## config.mk

```make
export PLATFORM = ihp-sg13g2
export DESIGN_NAME = psum_accumulator
export DESIGN_NICKNAME = d
export VERILOG_FILES = /design/src/rtl/psum_accumulator.sv
export SDC_FILE = /design/constraint.sdc
export NUM_CORES = 1
export LEC_CHECK = 0
export BUFFER_PORTS_ARGS = -buffer_cell sg13g2_buf_2
export CORE_MARGIN = 20
export CORE_UTILIZATION = 55
export CTS_CLUSTER_DIAMETER = 120
export CTS_CLUSTER_SIZE = 6
export DETAILED_ROUTE_END_ITERATION = 10
export PLACE_DENSITY = 0.81
export SYNTH_ARGS = -nofsm -noshare
export SYNTH_HDL_FRONTEND = slang
export SYNTH_SLANG_ARGS = --single-unit
```

## constraint.sdc

```tcl
create_clock -name CLK -period 3.8 [get_ports CLK]
set_input_delay 1.14 -clock CLK [delete_from_list [all_inputs] [get_ports CLK]]
set_output_delay 1.14 -clock CLK [all_outputs]
set_load 0.02 [all_outputs]
```

## src/rtl/psum_accumulator.sv

```systemverilog
// Lane-wise saturating accumulator for PE-mesh partial-sum rows. Rows are summed
// into an E-entry buffer over a configured number of passes, then drained in order.
module psum_accumulator #(
    parameter int depth = 2,
    parameter int D     = 1 << depth,
    parameter int W     = 16,
    parameter int L     = 3,
    parameter int E     = 1 << L
) (
    input  logic           CLK,
    input  logic           RST,
    input  logic           start,
    input  logic [7:0]     cfgPasses,
    input  logic [L:0]     cfgLen,
    input  logic [W*D-1:0] psIn,
    input  logic           psValid,
    output logic           psReady,
    output logic [W*D-1:0] outData,
    output logic           outValid,
    input  logic           outReady,
    output logic           busy,
    output logic           done
);

    typedef enum logic [1:0] {
        S_IDLE  = 2'd0,
        S_ACCUM = 2'd1,
        S_DRAIN = 2'd2
    } state_t;

    state_t         state_q;
    logic [L-1:0]   rp_q;
    logic [7:0]     pc_q;
    logic [7:0]     passes_q;
    logic [L:0]     len_q;
    logic [W*D-1:0] out_data_q;
    logic           out_valid_q;
    logic           done_q;

    // Reset-less row storage: the first pass of every job overwrites what it uses.
    logic [W*D-1:0] acc_q [E];

    logic [7:0]     cfg_passes_n;
    logic [L:0]     cfg_len_n;
    logic [W*D-1:0] rd_row;
    logic [W*D-1:0] wr_row;
    logic           ps_accept;
    logic           out_fire;
    logic           last_row;
    logic           last_pass;

    function automatic logic [W-1:0] sat_add(input logic [W-1:0] a, input logic [W-1:0] b);
        logic [W:0] s;
        s = {a[W-1], a} + {b[W-1], b};
        if (s[W] != s[W-1]) begin
            sat_add = s[W] ? {1'b1, {(W-1){1'b0}}} : {1'b0, {(W-1){1'b1}}};
        end else begin
            sat_add = s[W-1:0];
        end
    endfunction

    always_comb begin
        cfg_passes_n = (cfgPasses == 8'd0) ? 8'd1 : cfgPasses;
        cfg_len_n    = ((cfgLen == '0) || (cfgLen > (L+1)'(E))) ? (L+1)'(E) : cfgLen;
    end

    assign psReady   = (state_q == S_ACCUM);
    assign busy      = (state_q != S_IDLE);
    assign outData   = out_data_q;
    assign outValid  = out_valid_q;
    assign done      = done_q;

    assign ps_accept = psValid && psReady;
    assign out_fire  = out_valid_q && outReady;
    // len_q == E truncates to zero, so the subtraction wraps to E-1 as intended.
    assign last_row  = (rp_q == L'(len_q - 1'b1));
    assign last_pass = (pc_q == (passes_q - 8'd1));
    assign rd_row    = acc_q[rp_q];

    always_comb begin
        wr_row = '0;
        for (int i = 0; i < D; i++) begin
            if (pc_q == 8'd0) begin
                wr_row[i*W +: W] = psIn[i*W +: W];
            end else begin
                wr_row[i*W +: W] = sat_add(rd_row[i*W +: W], psIn[i*W +: W]);
            end
        end
    end

    always_ff @(posedge CLK) begin
        if (ps_accept) begin
            acc_q[rp_q] <= wr_row;
        end
    end

    always_ff @(posedge CLK) begin
        if (RST) begin
            state_q     <= S_IDLE;
            rp_q        <= '0;
            pc_q        <= 8'd0;
            passes_q    <= 8'd1;
            len_q       <= (L+1)'(E);
            out_data_q  <= '0;
            out_valid_q <= 1'b0;
            done_q      <= 1'b0;
        end else begin
            done_q <= 1'b0;
            case (state_q)
                S_IDLE: begin
                    if (start) begin
                        state_q  <= S_ACCUM;
                        rp_q     <= '0;
                        pc_q     <= 8'd0;
                        passes_q <= cfg_passes_n;
                        len_q    <= cfg_len_n;
                    end
                end
                S_ACCUM: begin
                    if (ps_accept) begin
                        if (last_row) begin
                            rp_q <= '0;
                            pc_q <= pc_q + 8'd1;
                            if (last_pass) begin
                                state_q     <= S_DRAIN;
                                out_valid_q <= 1'b1;
                                // Row 0 may be the row being written right now (len=1).
                                out_data_q  <= (rp_q == '0) ? wr_row : acc_q[0];
                            end
                        end else begin
                            rp_q <= rp_q + 1'b1;
                        end
                    end
                end
                S_DRAIN: begin
                    if (out_fire) begin
                        if (last_row) begin
                            state_q     <= S_IDLE;
                            rp_q        <= '0;
                            out_valid_q <= 1'b0;
                            done_q      <= 1'b1;
                        end else begin
                            rp_q       <= rp_q + 1'b1;
                            out_data_q <= acc_q[rp_q + 1'b1];
                        end
                    end
                end
                default: begin
                    state_q     <= S_IDLE;
                    out_valid_q <= 1'b0;
                end
            endcase
        end
    end

endmodule
```

==> summary.txt <==
Synthesis
  – Synth Register Bits: 605
  – Post-synthesis cell area: 68,600 sq um
  – Post-synth top area share: 0.432
  – Number of synthesis warnings: 1
  – Primary FF master, synth: dfrbpq_1
  – Syn_area_per_cell: 17.9 sq um
  – Seq/Total Area, Yosys: 0.432
  – Yosys top cell by area: dfrbpq_1
  – Netlist cell types: 43
  – Synth top area cells: dfrbpq_1, mux4_1, o21ai_1, nand2_1, mux2_1
  – Post-synthesis instance total: 3,841

Run status
  – Outcome: finished, violations left
  – Violated checks: fanout limit

STA
  – Final hold vios: 0
  – Fin. max-slew vios: 0
  – RSZ-0062 raised after global routing: yes
  – Max Clock Skew: 12.5 ps
  – Slew at the pin closest to its max-slew limit: 1160 ps
  – Max Fclk: 282 MHz
  – Period utilization: 0.933
  – Headroom to the max-slew limit: 0.539
  – Pins over their fanout limit: 1
  – Period minus WS final: 3550 ps
  – Setup-failing EPs final: 0

Critical path
  – Type of the worst setup path: reg -> reg
  – CP Data Required Time: 4020 ps
  – CP startpoint kind: register
  – Max FO, Critical Path: 8
  – CP Capture Type: register
  – CP arrival: 3760 ps

Final layout
  – Fin util: 0.640
  – Synth-to-Final Area Change: 14.5%
  – Nets: 4,790
  – Commonest non-fill, non-tap cell in the layout: o21ai_1
  – Share of cells above drive strength 1: 0.0767
  – Cell area after layout: 78,600 sq um
  – Layout fillers: 5,669
  – Antenna diode count: 0
  – Most frequent cells in the layout: o21ai_1, tiehi, dfrbpq_1

GRT
  – Antenna violations before repair: 0
  – Total gr overflow: 0
  – Vias in the first global route: a little over 30,000
  – Global-route wire length before repair: 233,000 um
  – GRT Overall Usage: 0.127
  – Largest net degree at the start of global routing: 17

Clocking
  – Num CTS Buffers: 118
  – Worst-case clock buffer depth: 3
  – Worst-skew pair later-pin latency: between 300 and 400 ps
  – Clock H-tree levels: 4
  – Clk slew on worst S/H paths: approximately 20 ps
  – Clock Sinks: 605
  – CTS tree: done
  – Root buffer selected by CTS: buf_16

Floorplanning
  – Core Region: 123,000 sq um
  – DIE WIDTH: 393 um
  – DIE HEIGHT: slightly below 400 um
  – Initial Utilization: 0.559
  – Cell Rows: 92
  – IO Pins: 149
  – Taps Inserted: 0
  – Die ar.: ~150,000 sq um

Power
  – Power density over the cells: 271 nW/um^2
  – Worst vdd ir: between 7000 and 8000 uV
  – Final Total Pwr: 21.3 mW
  – Lkg Pwr: ~3300 nW

Placement
  – DP HPWL: 115,000 um
  – Cell Area, Placed: between 70,000 and 80,000 sq um
  – Gp weighted congestion: between 0.4 and 0.5
  – I/O Buffers: ~150

Detailed routing
  – Routed Antenna Nets: 0
  – DRC viols: 0
  – Wire length on Metal4: 12,200 um
  – DRT Metal2 WL: 78,400 um
  – Via count: 32,339
  – DR iter-0 viols: approximately 2,600
  – Avg WL per Cell: around 33 um
  – Routed vias/inst: 6.85
  – DRT Wirelength: around 150,000 um
  – Metal3 WL: ~64,000 um
  – Drt pass-1 iters: 5

Worst hold path
  – Min-delay worst type: reg -> reg

Flow run
  – Max cap viols: 0
-- cells by family after synthesis --
kind of cell,after synthesis,synth area share
mux,418,0.183
other cells,1,0.000106
flops,605,0.432
xor+xnor,53,0.0112
buf+inv,573,0.0857
simple gates,1190,0.144
compound gates,1001,0.144
-- state kept, by name (all words and copies together), names as in the netlist, named ones only --
register	cells
state_q	2
acc_q	512
passes_q	8
len_q	3
done	1
rp_q	3
outValid	1
pc_q	8
outData	64
-- worst paths after layout --
path	startpoint	endpoint	slack, ps	cells after the start
worst min register to register	outData[15]	outData[15]	290	2
worst max-delay path	register	acc_q[1][29]	250	18
worst min-delay path	outData[15]	outData[15]	290	2
worst max register to register	register	acc_q[1][29]	250	18
-- area by class of cell --
| type | instances | area [sq um] | area share |
|---|---|---|---|
| multi-input cells | 2662 | 33100 | 0.421 |
| flip-flops and latches | 605 | 29600 | 0.377 |
| clock buffers | 129 | 5850 | 0.0745 |
| repair buffers | 641 | 5140 | 0.0655 |
| tie cells | 605 | 4390 | 0.0559 |
| inverters | 76 | 415 | 0.00529 |
| clock inverters | 1 | 5.44 | 0.0000693 |
-- stage by stage --
step,hold WS (ps),cells,setup TNS (ps),worst slack [ps]
floorplan,272,4445,0,595
global placement,281,4586,0,205
detailed placement,288,4586,0,123
CTS,295,4716,0,98.8
global route,304,4719,-9.28,-9.28
finish,291,4719,0,254
-- worst max-delay path, cell delays in order, from the launching register on --
cell and delay, ps:
dfrbpq_2 330, buf_1 240, buf_2 210, buf_1 160, mux4_1 160, mux2_2 170
nand2_2 70, nand2b_1 60, a221oi_1 160, a21oi_2 140, nor4_1 250, nor4_2 120
o21ai_1 210, o21ai_1 150, and2_1 210, buf_1 140, a221oi_1 210, buf_1 260
o21ai_1 130
-- synth_stat cells (43+ instances only) --
master / count
a21o_1: 49
buf_4: 58
buf_1: 314
a22oi_1: 44
a21oi_1: 142
nand2_1: 557
mux4_1: 250
o21ai_1: 661
nor3_1: 73
buf_2: 61
nor2b_1: 43
nor2_1: 163
a221oi_1: 97
and2_1: 114
inv_1: 75
buf_8: 51
dfrbpq_1: 605
nand2b_1: 67
mux2_1: 165
-- per-layer routing --
metal   vias up  global-route usage  part of all wire
Metal1    15533                   -                 -
Metal4       15             0.00886             0.079
Metal5        -                   0           0.00051
Metal2    15154               0.325              0.51
Metal3     1637               0.188              0.42
-- timing repair --
item,in CTS,in global routing
hold buffers,0,0
setup endpoints to repair,0,325
endpoints found under the hold margin,0,0
setup buffers,0,3
gates resized for setup,0,3
-- where the power goes --
part	total, mW	internal, mW	switching, mW
clock	7.12	4.91	2.21
combinational	4.21	1.95	2.26
sequential	9.98	9.55	0.434
No activity file was read; power rests on OpenSTA's default activity.
